### src/rtl/multi_digit_bcd_display_controller.sv
// ---------------------------------------------------------------------------
// multi_digit_bcd_display_controller
//
// Multi-digit BCD up/down counter with a time-multiplexed, active-low
// seven-segment display driver.
//
//   A prescaler divides clk_100_Mhz down to a count tick. On a tick the
//   BCD count steps up or down by one with per-digit carry/borrow. A
//   synchronous load overrides any tick in the same cycle. A separate
//   refresh counter walks the scan index across the digits, and the anode
//   and cathode outputs are registered from that index.
//
// Optional build macro:
//   LEADING_ZERO_BLANK_EN - blank every digit above the most significant
//                           nonzero digit (digit 0 is always shown).
//
// Parameters:
//   NUM_DIGITS      number of BCD digits / anodes (1..8)
//   TICK_DIVISOR    clock cycles per count tick (>= 2)
//   REFRESH_DIVISOR clock cycles per digit scan step (>= 2)
//
// Ports:
//   clk_100_Mhz                in   system clock, rising edge
//   reset                      in   asynchronous, active-high reset
//   count_enable               in   allow counting on a tick
//   count_up                   in   1 = increment, 0 = decrement
//   load                       in   synchronous load strobe
//   load_value                 in   BCD value to load, nibble 0 = LSD
//   bcd_digits                 out  current count, nibble 0 = LSD
//   rollover                   out  one-cycle pulse after a count wrap
//   anode_bits                 out  active-low digit select, bit i = digit i
//   seven_segments_LED_output  out  active-low cathodes, bit 6 = a .. bit 0 = g
// ---------------------------------------------------------------------------
module multi_digit_bcd_display_controller #(
  parameter int NUM_DIGITS      = 4,
  parameter int TICK_DIVISOR    = 100_000_000,
  parameter int REFRESH_DIVISOR = 100_000
) (
  input  logic                    clk_100_Mhz,
  input  logic                    reset,
  input  logic                    count_enable,
  input  logic                    count_up,
  input  logic                    load,
  input  logic [4*NUM_DIGITS-1:0] load_value,
  output logic [4*NUM_DIGITS-1:0] bcd_digits,
  output logic                    rollover,
  output logic [NUM_DIGITS-1:0]   anode_bits,
  output logic [6:0]              seven_segments_LED_output
);

  localparam int DW     = 4 * NUM_DIGITS;
  localparam int TICK_W = (TICK_DIVISOR > 1) ? $clog2(TICK_DIVISOR) : 1;
  localparam int REF_W  = (REFRESH_DIVISOR > 1) ? $clog2(REFRESH_DIVISOR) : 1;
  localparam int SCAN_W = (NUM_DIGITS > 1) ? $clog2(NUM_DIGITS) : 1;

  typedef enum logic {
    DISP_BLANK,
    DISP_SCAN
  } disp_state_t;

  // -------------------------------------------------------------------------
  // Segment decode (active low, bit 6 = a ... bit 0 = g)
  // -------------------------------------------------------------------------
  function automatic logic [6:0] seg_decode(input logic [3:0] d);
    logic [6:0] s;
    case (d)
      4'd0:    s = 7'b0000001;
      4'd1:    s = 7'b1001111;
      4'd2:    s = 7'b0010010;
      4'd3:    s = 7'b0000110;
      4'd4:    s = 7'b1001100;
      4'd5:    s = 7'b0100100;
      4'd6:    s = 7'b0100000;
      4'd7:    s = 7'b0001111;
      4'd8:    s = 7'b0000000;
      4'd9:    s = 7'b0000100;
      default: s = 7'b1111111;
    endcase
    return s;
  endfunction

  // -------------------------------------------------------------------------
  // Signals
  // -------------------------------------------------------------------------
  logic [TICK_W-1:0]     tick_cnt;
  logic                  tick;

  logic [DW-1:0]         count_q;
  logic [DW-1:0]         step_value;
  logic                  step_wrap;
  logic [DW-1:0]         load_clean;
  logic [3:0]            digit_tmp;
  logic                  carry;

  logic [REF_W-1:0]      refresh_cnt;
  logic                  refresh_tc;
  logic [SCAN_W-1:0]     scan_idx;

  logic [3:0]            sel_digit;
  logic                  sel_blank;
  logic [NUM_DIGITS-1:0] blank_mask;

  disp_state_t           state_q;
  disp_state_t           state_d;
  logic [NUM_DIGITS-1:0] anode_d;
  logic [6:0]            seg_d;

  assign bcd_digits = count_q;

  // -------------------------------------------------------------------------
  // Tick prescaler: free-running, independent of count_enable and load
  // -------------------------------------------------------------------------
  assign tick = (tick_cnt == TICK_W'(TICK_DIVISOR - 1));

  always_ff @(posedge clk_100_Mhz or posedge reset) begin
    if (reset) begin
      tick_cnt <= '0;
    end else if (tick) begin
      tick_cnt <= '0;
    end else begin
      tick_cnt <= tick_cnt + TICK_W'(1);
    end
  end

  // -------------------------------------------------------------------------
  // BCD step: ripple carry/borrow from the least significant digit. A carry
  // out of the top digit means the count wrapped (all-9s <-> all-0s).
  // -------------------------------------------------------------------------
  always_comb begin
    step_value = count_q;
    carry      = 1'b1;
    digit_tmp  = '0;
    for (int unsigned i = 0; i < NUM_DIGITS; i++) begin
      digit_tmp = count_q[4*i +: 4];
      if (carry) begin
        if (count_up) begin
          if (digit_tmp >= 4'd9) begin
            digit_tmp = 4'd0;
          end else begin
            digit_tmp = digit_tmp + 4'd1;
            carry     = 1'b0;
          end
        end else begin
          if (digit_tmp == 4'd0) begin
            digit_tmp = 4'd9;
          end else begin
            digit_tmp = digit_tmp - 4'd1;
            carry     = 1'b0;
          end
        end
      end
      step_value[4*i +: 4] = digit_tmp;
    end
    step_wrap = carry;
  end

  // Non-BCD nibbles in the load value are forced to zero
  always_comb begin
    load_clean = '0;
    for (int unsigned i = 0; i < NUM_DIGITS; i++) begin
      load_clean[4*i +: 4] = (load_value[4*i +: 4] > 4'd9) ? 4'd0 : load_value[4*i +: 4];
    end
  end

  // -------------------------------------------------------------------------
  // Count register and rollover pulse
  // -------------------------------------------------------------------------
  always_ff @(posedge clk_100_Mhz or posedge reset) begin
    if (reset) begin
      count_q  <= '0;
      rollover <= 1'b0;
    end else if (load) begin
      count_q  <= load_clean;
      rollover <= 1'b0;
    end else if (tick && count_enable) begin
      count_q  <= step_value;
      rollover <= step_wrap;
    end else begin
      rollover <= 1'b0;
    end
  end

  // -------------------------------------------------------------------------
  // Refresh counter and scan index
  // -------------------------------------------------------------------------
  assign refresh_tc = (refresh_cnt == REF_W'(REFRESH_DIVISOR - 1));

  always_ff @(posedge clk_100_Mhz or posedge reset) begin
    if (reset) begin
      refresh_cnt <= '0;
    end else if (refresh_tc) begin
      refresh_cnt <= '0;
    end else begin
      refresh_cnt <= refresh_cnt + REF_W'(1);
    end
  end

  always_ff @(posedge clk_100_Mhz or posedge reset) begin
    if (reset) begin
      scan_idx <= '0;
    end else if (refresh_tc) begin
      if (scan_idx == SCAN_W'(NUM_DIGITS - 1)) begin
        scan_idx <= '0;
      end else begin
        scan_idx <= scan_idx + SCAN_W'(1);
      end
    end
  end

  // -------------------------------------------------------------------------
  // Leading-zero blanking mask: digit i blanks when it and every digit
  // above it are zero. Digit 0 never blanks.
  // -------------------------------------------------------------------------
`ifdef LEADING_ZERO_BLANK_EN
  logic upper_zero;

  always_comb begin
    blank_mask = '0;
    upper_zero = 1'b1;
    for (int unsigned k = 0; k + 1 < NUM_DIGITS; k++) begin
      upper_zero = upper_zero & (count_q[4*(NUM_DIGITS-1-k) +: 4] == 4'd0);
      blank_mask[NUM_DIGITS-1-k] = upper_zero;
    end
  end
`else
  assign blank_mask = '0;
`endif

  // Digit and blank flag currently selected by the scan index
  always_comb begin
    sel_digit = '0;
    sel_blank = 1'b0;
    for (int unsigned i = 0; i < NUM_DIGITS; i++) begin
      if (scan_idx == SCAN_W'(i)) begin
        sel_digit = count_q[4*i +: 4];
        sel_blank = blank_mask[i];
      end
    end
  end

  // -------------------------------------------------------------------------
  // Display FSM: one blank cycle after reset release so the first anode
  // selection lands on the second rising edge, then continuous scanning.
  // -------------------------------------------------------------------------
  always_ff @(posedge clk_100_Mhz or posedge reset) begin
    if (reset) begin
      state_q <= DISP_BLANK;
    end else begin
      state_q <= state_d;
    end
  end

  always_comb begin
    state_d = state_q;
    anode_d = '1;
    seg_d   = 7'b1111111;
    case (state_q)
      DISP_BLANK: begin
        state_d = DISP_SCAN;
      end
      DISP_SCAN: begin
        for (int unsigned i = 0; i < NUM_DIGITS; i++) begin
          anode_d[i] = (scan_idx != SCAN_W'(i));
        end
        seg_d = sel_blank ? 7'b1111111 : seg_decode(sel_digit);
      end
      default: begin
        state_d = DISP_BLANK;
      end
    endcase
  end

  // Registered display outputs, anode and cathodes aligned
  always_ff @(posedge clk_100_Mhz or posedge reset) begin
    if (reset) begin
      anode_bits                <= '1;
      seven_segments_LED_output <= 7'b1111111;
    end else begin
      anode_bits                <= anode_d;
      seven_segments_LED_output <= seg_d;
    end
  end

endmodule

### config.mk
export PLATFORM = ihp-sg13g2
export DESIGN_NAME = multi_digit_bcd_display_controller
export DESIGN_NICKNAME = d
export VERILOG_FILES = /design/src/rtl/multi_digit_bcd_display_controller.sv
export SDC_FILE = /design/constraint.sdc
export NUM_CORES = 1
export LEC_CHECK = 0
export BUFFER_PORTS_ARGS = -buffer_cell sg13g2_buf_4
export CAP_MARGIN = 5
export CORE_ASPECT_RATIO = 0.6
export CORE_MARGIN = 24
export CORE_UTILIZATION = 48
export CTS_CLUSTER_DIAMETER = 200
export CTS_CLUSTER_SIZE = 5
export DETAILED_ROUTE_END_ITERATION = 7
export PLACE_DENSITY = 0.75
export SLEW_MARGIN = 15
export SYNTH_ARGS = -nofsm -noshare
export SYNTH_HDL_FRONTEND = slang
export SYNTH_SLANG_ARGS = --single-unit
### constraint.sdc
create_clock -name clk_100_Mhz -period 4.1 [get_ports clk_100_Mhz]
set_input_delay 0.615 -clock clk_100_Mhz [delete_from_list [all_inputs] [get_ports clk_100_Mhz]]
set_output_delay 0.615 -clock clk_100_Mhz [all_outputs]
set_load 0.01 [all_outputs]
Word-level counts from Yosys, hierarchy flattened
Memories as Yosys holds them, arrays and structs flattened.
Index checks and enable logic that the tools add are counted.
W data, S select, Z words.
- add/sub/neg operators: 11
- $lt $le $gt $ge: 8
- equality and inequality tests: 8
- mux-type cells: 47
- reductions and logical operators: 14
- operators by type and width (kind ; number):
    $mux W4 ; 24
    $mux W16 ; 2
    $add A27 B1 Y27 const B ; 1
    $eq A27 B27 Y1 const B ; 1
    $mux W27 ; 1
    $add A17 B1 Y17 const B ; 1
    $eq A17 B17 Y1 const B ; 1
    $mux W1 ; 17
    $mux W17 ; 1
    $add A4 B1 Y4 const B ; 4
    $ge A4 B4 Y1 const B ; 4
    $gt A4 B4 Y1 const B ; 4
    $logic_not A4 Y1 ; 4
    $sub A4 B1 Y4 const B ; 4
    $reduce_bool A2 Y1 ; 5
    $mux W7 ; 1
    $reduce_and A2 Y1 ; 3
    $eq A2 B2 Y1 const B ; 2
    $ne A2 B2 Y1 const B ; 2
    $add A2 B1 Y2 const B ; 1
    $eq A2 B1 Y1 const B ; 1
    $logic_not A2 Y1 ; 1
    $mux W2 ; 1
    $ne A2 B1 Y1 const B ; 1
    $logic_and A1 B1 Y1 ; 1
- register bits after elaboration: 75
- memory bits (read-only): 112
- bits of input ports: 21
- output and inout bits: 28
- word-level logic and storage cells: 100
- memories: 1
- memories (memory ; depth ; bits a word ; rd ports ; clocked after Yosys merged registers in ; wr ports ; RTL line ; source):
    (name not given) ; 16 ; 7 ; 1 ; 0 ; 0 ; 66 ; case (d)

Depth between registers and ports, before layout
Gate-level depths: netlist of run 1.
- depth after elaboration: 8
- depth in mapped cells: 9
- depth with buffers taken out: 5

Least setup slack after synthesis of run 1
No wires, ideal clock.
- path type: input -> register
- from: in count_up
- to: reg count_q[7], in the netlist bcd_digits[7]
- library setup time: 0.122 ns
- arrival: 1.423 ns
- data required time: 3.978 ns
- setup slack: 2.556 ns
- stages on the path: 5
- cells stage by stage: nor4_1 > a22oi_1 > nor4_2 > mux2_1 > mux2_1
- word-level cells in the longest chain between the ends: 4
- RTL lines (what ; RTL line ; source):
    start, declared ; 42 ; input logic count_up,
    $mux W4 ; 136 ; if (count_up) begin
    $mux W4 ; 135 ; if (carry) begin
    $mux W16 ; 175 ; end else if (tick && count_enable) begin
    $mux W16 ; 172 ; end else if (load) begin
    end signal, assigned ; 173 ; count_q <= load_clean;
    end signal, assigned ; 176 ; count_q <= step_value;
    end, declared ; 88 ; logic [DW-1:0] count_q;
Parallel ways exist; a longest one is shown, timed or not. The select of a mux whose other input is x is not followed.
A chain may end at the register's enable or synchronous reset.

Worst setup path in the final report of run 1
- from: in count_up
- to: reg count_q[13], in the netlist bcd_digits[13]
- word-level cells in the longest chain between the ends: 5
- RTL lines (what ; RTL line):
    $mux W1 ; 136
    $mux W1 (2 in a row) ; 135
    $reduce_bool A2 Y1 (no source line) ; --
    $reduce_and A2 Y1 (no source line) ; --
Parallel ways exist; a longest one is shown, timed or not. The select of a mux whose other input is x is not followed.

==> results of run 1 <==
[power by group]
part	total, mW	switching [mW]	internal (mW)
Sequential	1.03	0.0184	1.01
Combinational	0.194	0.105	0.0884
Clock	0.826	0.239	0.586
Total	2.05	0.363	1.68
[layout make-up]
cell class | count | share of cell area
clock buffers | 17 | 0.0782
clock inverters | 5 | 0.00284
inverters | 42 | 0.0239
multi-input cells | 362 | 0.405
flip-flops and latches | 75 | 0.384
tie cells | 1 | 0.000758
repair buffers | 91 | 0.105
[flip-flops by register name (all words and copies together), names as in the netlist]
signal and cells:
tick_cnt 27, refresh_cnt 17, bcd_digits 16, seven_segments_LED_output 7
anode_bits 4, scan_idx 2, rollover 1, state_q 1
[synth_stat cells, types with 2 or more instances]
cell type,count
or3_1,3
nand3_1,26
a21oi_1,19
nor2b_1,17
mux4_1,4
nand2_1,29
nor4_2,2
xor2_1,12
o21ai_1,28
nor2_1,47
nor3_1,20
or2_1,13
mux2_2,2
buf_1,29
dfrbpq_1,75
a21o_1,3
xnor2_1,36
and2_1,9
and3_1,5
nand2b_1,13
inv_1,42
buf_2,7
nand4_1,20
buf_8,2
or4_1,4
a221oi_1,6
nor4_1,10
and4_1,4
mux2_1,8
nand3b_1,9
a22oi_1,10
buf_4,2
[cells by family (layout without fill, tap and decap cells)]
family                 count (synthesis)  after routing  synth area share
flip-flops                            75             75             0.451
AND/OR/NAND/NOR                      234            234             0.269
XOR/XNOR                              48             48            0.0855
other                                  1              1          0.000891
AO/OA/AOI/OAI                         66             66            0.0810
multiplexers                          14             14            0.0414
buffers and inverters                 82            155            0.0711
[through the flow]
step / utilization / setup WS [ns] / hold WS [ns] / cell area, µm²
after floorplan: - / 1.97 / 0.261 / 8140
after global placement: 0.533 / 2.27 / 0.271 / 8800
after detailed placement: 0.533 / 2.14 / 0.281 / 8800
after CTS: 0.580 / 2.39 / 0.283 / 9580
after global routing: 0.580 / 2.25 / 0.306 / 9580
final: 0.580 / 2.36 / 0.279 / 9580
[critical path, cell delays in order]
cell and delay [ns]:
buf_4 0.06, buf_1 0.13, nor4_1 0.26, nand4_1 0.21, and2_1 0.18, buf_1 0.14, nor4_1 0.18, nand3b_1 0.12
[final timing paths]
check / end / cells past startpoint
min in group asynchronous: refresh_cnt[1] / 2
max in group asynchronous: tick_cnt[19] / 6
worst max register to register: bcd_digits[12] / 6
worst min register to register: refresh_cnt[3] / 1
worst min-delay path: refresh_cnt[3] / 1
worst max-delay path: bcd_digits[13] / 8
[layer usage]
layer | vias to the layer above | global-route usage | share of wire
Metal3 | 112 | 0.115 | 0.48
Metal1 | 1969 | - | -
Metal5 | - | 0 | 0.0023
Metal4 | 6 | 0.00126 | 0.039
Metal2 | 1744 | 0.158 | 0.48
==> flow_summary.json, run 1 <==
{
  "outcome": "finished, violations left",
  "violations": "max-fanout violations",
  "hpwl_um": 12200,
  "io_pins": 49,
  "synth_warnings": 1,
  "worst_setup_path_end_kind": "flip-flop",
  "die_area_um2": 32200,
  "crit_required_ns": 4.26,
  "synth_top_area_frac": 0.451,
  "cts_buffer_depth": 2,
  "tap_cells": 0,
  "cts_tree": "built",
  "ir_drop_uv": 5520,
  "grt_pass1_vias": 3945,
  "numPortBuffers": 48,
  "vias_per_cell": 6.46,
  "synthTopCellsByArea": "dfrbpq_1, xnor2_1, nor2_1, o21ai_1, nand3_1",
  "critical_path_class": "input port to flip-flop",
  "cp_max_fo": 8,
  "syn-cell-area_um2": 8140,
  "drv_fanout": 1,
  "route.metal3.wl_um": 7480,
  "route.detailed.drc": 0,
  "wl_metal4_um": 612,
  "grt_max_degree": 17,
  "synthFlopType": "dfrbpq_1",
  "postCtsSetupBuffers": 0,
  "start_kind": "input port",
  "rows": 26,
  "yosysTopAreaCell": "dfrbpq_1",
  "postSynthAreaPerCell_um2": 15.7,
  "leakagePower_nw": 496,
  "placedCellCount": 571,
  "cts.sinks": 75,
  "tns_ns": 0,
  "wl_per_cell_um": 26.3,
  "synth.distinct_cells": 36,
  "final_cell_mix": "dfrbpq_1, buf_4, inv_1, nor2_1, buf_1",
  "antenna_cells": 0,
  "synth_seq_area_share": 0.451,
  "antenna_found_initial": 0,
  "metal2_length_um": 7440,
  "wl_um": 15600,
  "overflow": 0,
  "finalCritPeriodShare": 0.423,
  "antenna_left": 0,
  "clock.fmax_ghz": 0.576,
  "start_util": 0.493,
  "clkSlewWorstSetupHoldPaths_ns": 0.03,
  "h-tree-depth": 4,
  "finalMaxSlewViolations": 0,
  "r2r_setup_slack_ns": 2.38,
  "fp.dieW_um": 216,
  "fin_nets": 611,
  "rsz0062_at_grt": "false",
  "hold_path.class": "flip-flop to flip-flop",
  "slew_headroom": 0.853,
  "hold_viol_final": 0,
  "gp_congestion": 0.511,
  "fin_cells": 593,
  "drive_above_1_share": 0.121,
  "clkLatencyLatePin_ns": 0.29,
  "tightest_slew_ns": 0.368,
  "setup_viol": 0,
  "layout_commonest_cell": "dfrbpq_1",
  "cts_made_buffers": 17,
  "grt_pass1_wl_um": 25300,
  "grt_usage": 0.0673,
  "core_area_um2": 16500,
  "clock_skew_ns": 0.00611,
  "seq_area_um2": 3670,
  "dr.pass1.iters": 4,
  "post_cts_resized": 0,
  "area_growth_pct": 17.6,
  "p_total_mw": 2.05,
  "r2r_start": "tick_cnt[15]",
  "cap_violations": 0,
  "crit_start": "count_up",
  "cts_root_buffer": "buf_8",
  "first_iter_violations": 226,
  "ys_ff_latch": 75,
  "die-height_um": 149,
  "vias": 3831,
  "multi_input_area_um2": 3880,
  "n_fill_cell": 877,
  "synth_fp_nets": 541,
  "hold_buffers": 0,
  "postSynthCellCount": 520,
  "p_per_area_nw_per_um2": 214,
  "critPathArrivalTime_ns": 1.90,
  "period_minus_slack_ns": 1.74,
  "hp-start": "refresh_cnt[3]"
}
Note: power is estimated with default switching activity, not from simulation.
==> inputs of run 2 (changes only) <==
- PLACE_DENSITY: 0.75 -> 0.78
- clock period: 4.1 -> 1.5 ns (I/O delays scaled with it)
==> flow_summary.json, run 2 (same netlist as run 1, synthesis figures left out) <==
{
  "outcome": "finished, violations left",
  "violations": "max-fanout violations",
  "route.detailed.drc": 0,
  "final_cell_mix": "dfrbpq_1, buf_1, buf_4, nor2_1, inv_1",
  "vias": 3933,
  "fin_nets": 638,
  "critical_path.top_delay_family": "simple AND/OR/NAND/NOR gates",
  "clkSlewWorstSetupHoldPaths_ns": 0.03,
  "cp_max_fo": 6,
  "p_per_area_nw_per_um2": 572,
  "crit_required_ns": 1.62,
  "post-route-cell-area_um2": 9810,
  "clkLatencyLatePin_ns": 0.30,
  "overflow": 0,
  "post-place-ws_ns": -0.125,
  "setup_viol": 0,
  "area_growth_pct": 20.4,
  "numPortBuffers": 48,
  "grt_usage": 0.0688,
  "first_iter_violations": 300,
  "slew_headroom": 0.885,
  "antenna_left": 0,
  "critical_path_class": "flip-flop to flip-flop",
  "fin_ws_ns": 0.0740,
  "finalMaxSlewViolations": 0,
  "cap_violations": 0,
  "wl_per_cell_um": 25.7,
  "gp_congestion": 0.486,
  "cts.sinks": 75,
  "clock_skew_ns": 0.0112,
  "hold_viol_final": 0,
  "wl_um": 15900,
  "start_kind": "flip-flop",
  "cts_root_buffer": "buf_8",
  "clock.fmax_ghz": 0.701,
  "cts_buffer_depth": 2,
  "worst_setup_path_end_kind": "flip-flop",
  "tightest_slew_ns": 0.289,
  "fp.dieW_um": 216,
  "critPathBufInv": 1,
  "hold_end": "bcd_digits[1]",
  "slowest_delay_ns": 0.24,
  "min_delay_path_depth": 3,
  "largest_reg_flops": 27,
  "cts_made_buffers": 17,
  "hold_buffers": 0,
  "grt_pass1_vias": 4019,
  "r2r_start": "tick_cnt[0]",
  "io_pins": 49,
  "hold_path.class": "input port to flip-flop",
  "core_area_um2": 16500,
  "rr_endpoint": "bcd_digits[11]",
  "period_minus_slack_ns": 1.43,
  "grt_max_degree": 17,
  "r2r_setup_slack_ns": 0.07,
  "grt_pass1_wl_um": 25700,
  "vias_per_cell": 6.34,
  "cp_cell_sequence": "nand4_1 > or2_2 > nor3_2 > buf_2 > nand3_1 > a221oi_1",
  "cp_slowest_cell": "or2_2",
  "leakagePower_nw": 486,
  "layout_commonest_cell": "dfrbpq_1",
  "ff2ff_path_depth": 6,
  "die-height_um": 149,
  "start_util": 0.493,
  "critPathArrivalTime_ns": 1.55,
  "hp-start": "load_value[1]",
  "drive_above_1_share": 0.134,
  "tap_cells": 0,
  "placed_area_um2": 8950,
  "drv_fanout": 1,
  "antenna_found_initial": 0,
  "rows": 26,
  "rsz0062_at_grt": "false",
  "cts_tree": "built",
  "h-tree-depth": 4,
  "dr.pass1.iters": 4,
  "die_area_um2": 32200,
  "antenna_cells": 0,
  "ir_drop_uv": 7120,
  "p_total_mw": 5.61,
  "largest_register": "tick_cnt",
  "finalCritPeriodShare": 0.951,
  "utilization": 0.594,
  "hpwl_um": 12200
}
-- run 2: changes by cell type in the layout (fill, tap and decap cells not counted), sizes merged --
cell and delta:
buf +27
-- run 2: how the worst max path moves through the flow --
stage,startpoint,end,depth (start not counted)
after CTS,tick_cnt[0],bcd_digits[11],6
final,tick_cnt[0],bcd_digits[11],6
after floorplan,tick_cnt[18],bcd_digits[12],7
after global placement,tick_cnt[20],bcd_digits[11],6
after global routing,tick_cnt[0],bcd_digits[11],6
after detailed placement,tick_cnt[20],bcd_digits[11],6
-- run 2: cell type report --
class                   count  area, µm²
multi-input cells         362       3900
repair buffers            118       1220
flip-flops and latches     75       3680
clock buffers              17        749
fillers                   852       6700
inverters                  42        230
tie cells                   1       7.26
clock inverters             5       27.2
-- run 2: power breakdown --
group	total, mW	switching [mW]	internal (mW)
clock network	2.26	0.659	1.60
registers	2.81	0.0497	2.76
logic	0.537	0.290	0.247
total	5.61	0.999	4.61
-- run 2: per-layer routing --
| layer | vias up | track usage | routed length [µm] |
|---|---|---|---|
| Metal1 | 2031 | - | - |
| Metal2 | 1790 | 0.165 | 7900 |
| Metal3 | 112 | 0.116 | 7490 |
| Metal4 | 0 | 0.000280 | 518 |
| Metal5 | - | 0 | 0 |
-- run 2: timing repair --
item | CTS | global route
setup endpoints to repair | 5 | 20
pin swaps | 2 | 3
cloned | 0 | 0
gates resized for setup | 2 | 5
setup buffers | 3 | 5
-- run 2: worst register-to-register path, stage by stage, from the launching register on --
cell	delay, ns
dfrbpq_1	0.22
nand4_1	0.19
or2_2	0.24
nor3_2	0.14
buf_2	0.15
nand3_1	0.08
a221oi_1	0.23
-- run 2: through the flow --
step	TNS [ns]	std cells	hold slack (ns)
floorplan	0	520	0.261
global placement	-0.0472	590	0.271
detailed placement	-0.189	590	0.275
CTS	0	615	0.101
global route	0	620	0.123
finish	0	620	0.116
==> inputs of run 3 (changes only) <==
- PLACE_DENSITY: 0.78 -> 0.75
- clock period: 1.5 -> 1.4 ns (I/O delays scaled with it)
==> flow_summary.json, run 3 (same netlist as run 1, synthesis figures left out) <==
{
  "outcome": "finished, violations left",
  "violations": "max-fanout violations",
  "cp_slowest_cell": "and4_2",
  "grt_usage": 0.0673,
  "period_minus_slack_ns": 1.37,
  "hold_ws_ns": 0.112,
  "critical_path_class": "flip-flop to flip-flop",
  "overflow": 0,
  "crit_required_ns": 1.56,
  "seqPwrFrac": 0.502,
  "clock.fmax_ghz": 0.731,
  "numPortBuffers": 48,
  "largest_register": "tick_cnt",
  "finalMaxSlewViolations": 0,
  "p_sw_frac": 0.176,
  "endpoint": "bcd_digits[1]",
  "crit_start": "tick_cnt[22]",
  "drive_above_1_share": 0.162,
  "slowest_delay_ns": 0.21,
  "start_kind": "flip-flop",
  "clkLatencyLatePin_ns": 0.30,
  "n_fill_cell": 842,
  "critPathArrivalTime_ns": 1.53,
  "p_int_mw": 4.95,
  "cp_cell_sequence": "and4_2 > nand4_1 > buf_2 > nor3_2 > buf_2 > mux2_2 > o21ai_1",
  "finalCritPeriodShare": 0.977,
  "p_sw_mw": 1.06,
  "cap_violations": 0,
  "vias": 3940,
  "cp_common_cell": "buf_2",
  "wl_per_cell_um": 24.7,
  "h-tree-depth": 4,
  "tns_ns": 0,
  "p_per_area_nw_per_um2": 598,
  "route.detailed.drc": 0,
  "largest_reg_flops": 27,
  "antenna_found_initial": 0,
  "rr_endpoint": "bcd_digits[1]",
  "hold_path.class": "input port to flip-flop",
  "io_pins": 49,
  "combPwrFrac": 0.095,
  "slew_headroom": 0.896,
  "cts_tree": "built",
  "cts_buffer_depth": 2,
  "vias_per_cell": 6.15,
  "r2r_start": "tick_cnt[22]",
  "layout_commonest_cell": "buf_1",
  "r2r_setup_slack_ns": 0.03,
  "grt_max_degree": 17,
  "core_area_um2": 16500,
  "drv_fanout": 1,
  "cts.sinks": 75,
  "cts_root_buffer": "buf_8",
  "area_growth_pct": 23.3,
  "tap_cells": 0,
  "cp_max_fo": 4,
  "setup_viol": 0,
  "dr.pass1.iters": 5,
  "start_util": 0.493,
  "ir_drop_uv": 4940,
  "cts_made_buffers": 17,
  "clkSlewWorstSetupHoldPaths_ns": 0.03,
  "fin_nets": 659,
  "gp_congestion": 0.495,
  "final_cell_mix": "buf_1, dfrbpq_1, buf_4, inv_1, nor2_1",
  "die-height_um": 149,
  "leakagePower_nw": 475,
  "hold_viol_final": 0,
  "hpwl_um": 12400,
  "clock_skew_ns": 0.0121,
  "first_iter_violations": 266,
  "tightest_slew_ns": 0.261,
  "rsz0062_at_grt": "true",
  "ff2ff_path_depth": 7,
  "grt_pass1_wl_um": 25200,
  "hold_buffers": 0,
  "antenna_left": 0,
  "grt_pass1_vias": 4046,
  "antenna_cells": 0,
  "fp.dieW_um": 216,
  "wl_um": 15800,
  "rows": 26,
  "die_area_um2": 32200,
  "worst_setup_path_end_kind": "flip-flop",
  "p_clk_frac": 0.403
}
run 3: per-layer routing:
metal / track usage / wire [µm] / part of all wire
Metal3: 0.113 / 7360 / 0.47
Metal4: 0 / 397 / 0.025
Metal2: 0.163 / 8060 / 0.51
Metal5: 0 / 0 / 0
run 3: worst max-delay path, delay by kind of cell, from the launching register on:
| family | cells | cell delay, ns |
|---|---|---|
| compound gates | 1 | 0.09 |
| buf+inv | 2 | 0.26 |
| flops | 1 | 0.19 |
| mux | 1 | 0.19 |
| simple gates | 3 | 0.50 |
run 3: per-stage QoR:
step                power, mW   util  setup slack [ns]  cells  instance area (µm²)
floorplan                3.36      -            0.0148    520                 8150
global placement         3.58  0.548            0.0111    600                 9050
detailed placement       3.60  0.548            -0.119    600                 9050
CTS                      6.05  0.599          0.000236    628                 9880
global route             6.21  0.608           -0.0580    641                10000
finish                   6.01  0.608            0.0327    641                10000
run 3: area by class of cell:
class | instances | area, µm² | area share
multi-input combinational | 362 | 3910 | 0.389
sequential | 75 | 3690 | 0.367
timing repair buffer | 139 | 1430 | 0.143
clock buffer | 17 | 749 | 0.0746
inverter | 42 | 230 | 0.0229
clock inverter | 5 | 27.2 | 0.00271
tie | 1 | 7.26 | 0.000722
run 3: power by group through the flow:
stage               sequential, mW  combinational, mW  clock [mW]
detailed placement            3.03              0.570           0
global placement              3.03              0.553           0
CTS                           3.01              0.573        2.46
finish                        3.01              0.573        2.42
global route                  3.02              0.636        2.56
floorplan                     3.01              0.348           0
run 3: worst min-delay path by stage:
stage | from | to | slack [ns] | cells after the start
finish | load_value[8] | bcd_digits[8] | 0.11 | 3
global route | load_value[4] | bcd_digits[4] | 0.10 | 3
CTS | load_value[4] | bcd_digits[4] | 0.1 | 3
detailed placement | refresh_cnt[3] | refresh_cnt[3] | 0.28 | 1
global placement | refresh_cnt[3] | refresh_cnt[3] | 0.27 | 1
floorplan | tick_cnt[3] | tick_cnt[3] | 0.26 | 1
run 3: repair_timing:
item / CTS / global route
setup endpoints to repair: 16 / 28
setup buffers: 6 / 13
gates resized for setup: 2 / 18
cloned: 0 / 0
pin swaps: 5 / 12
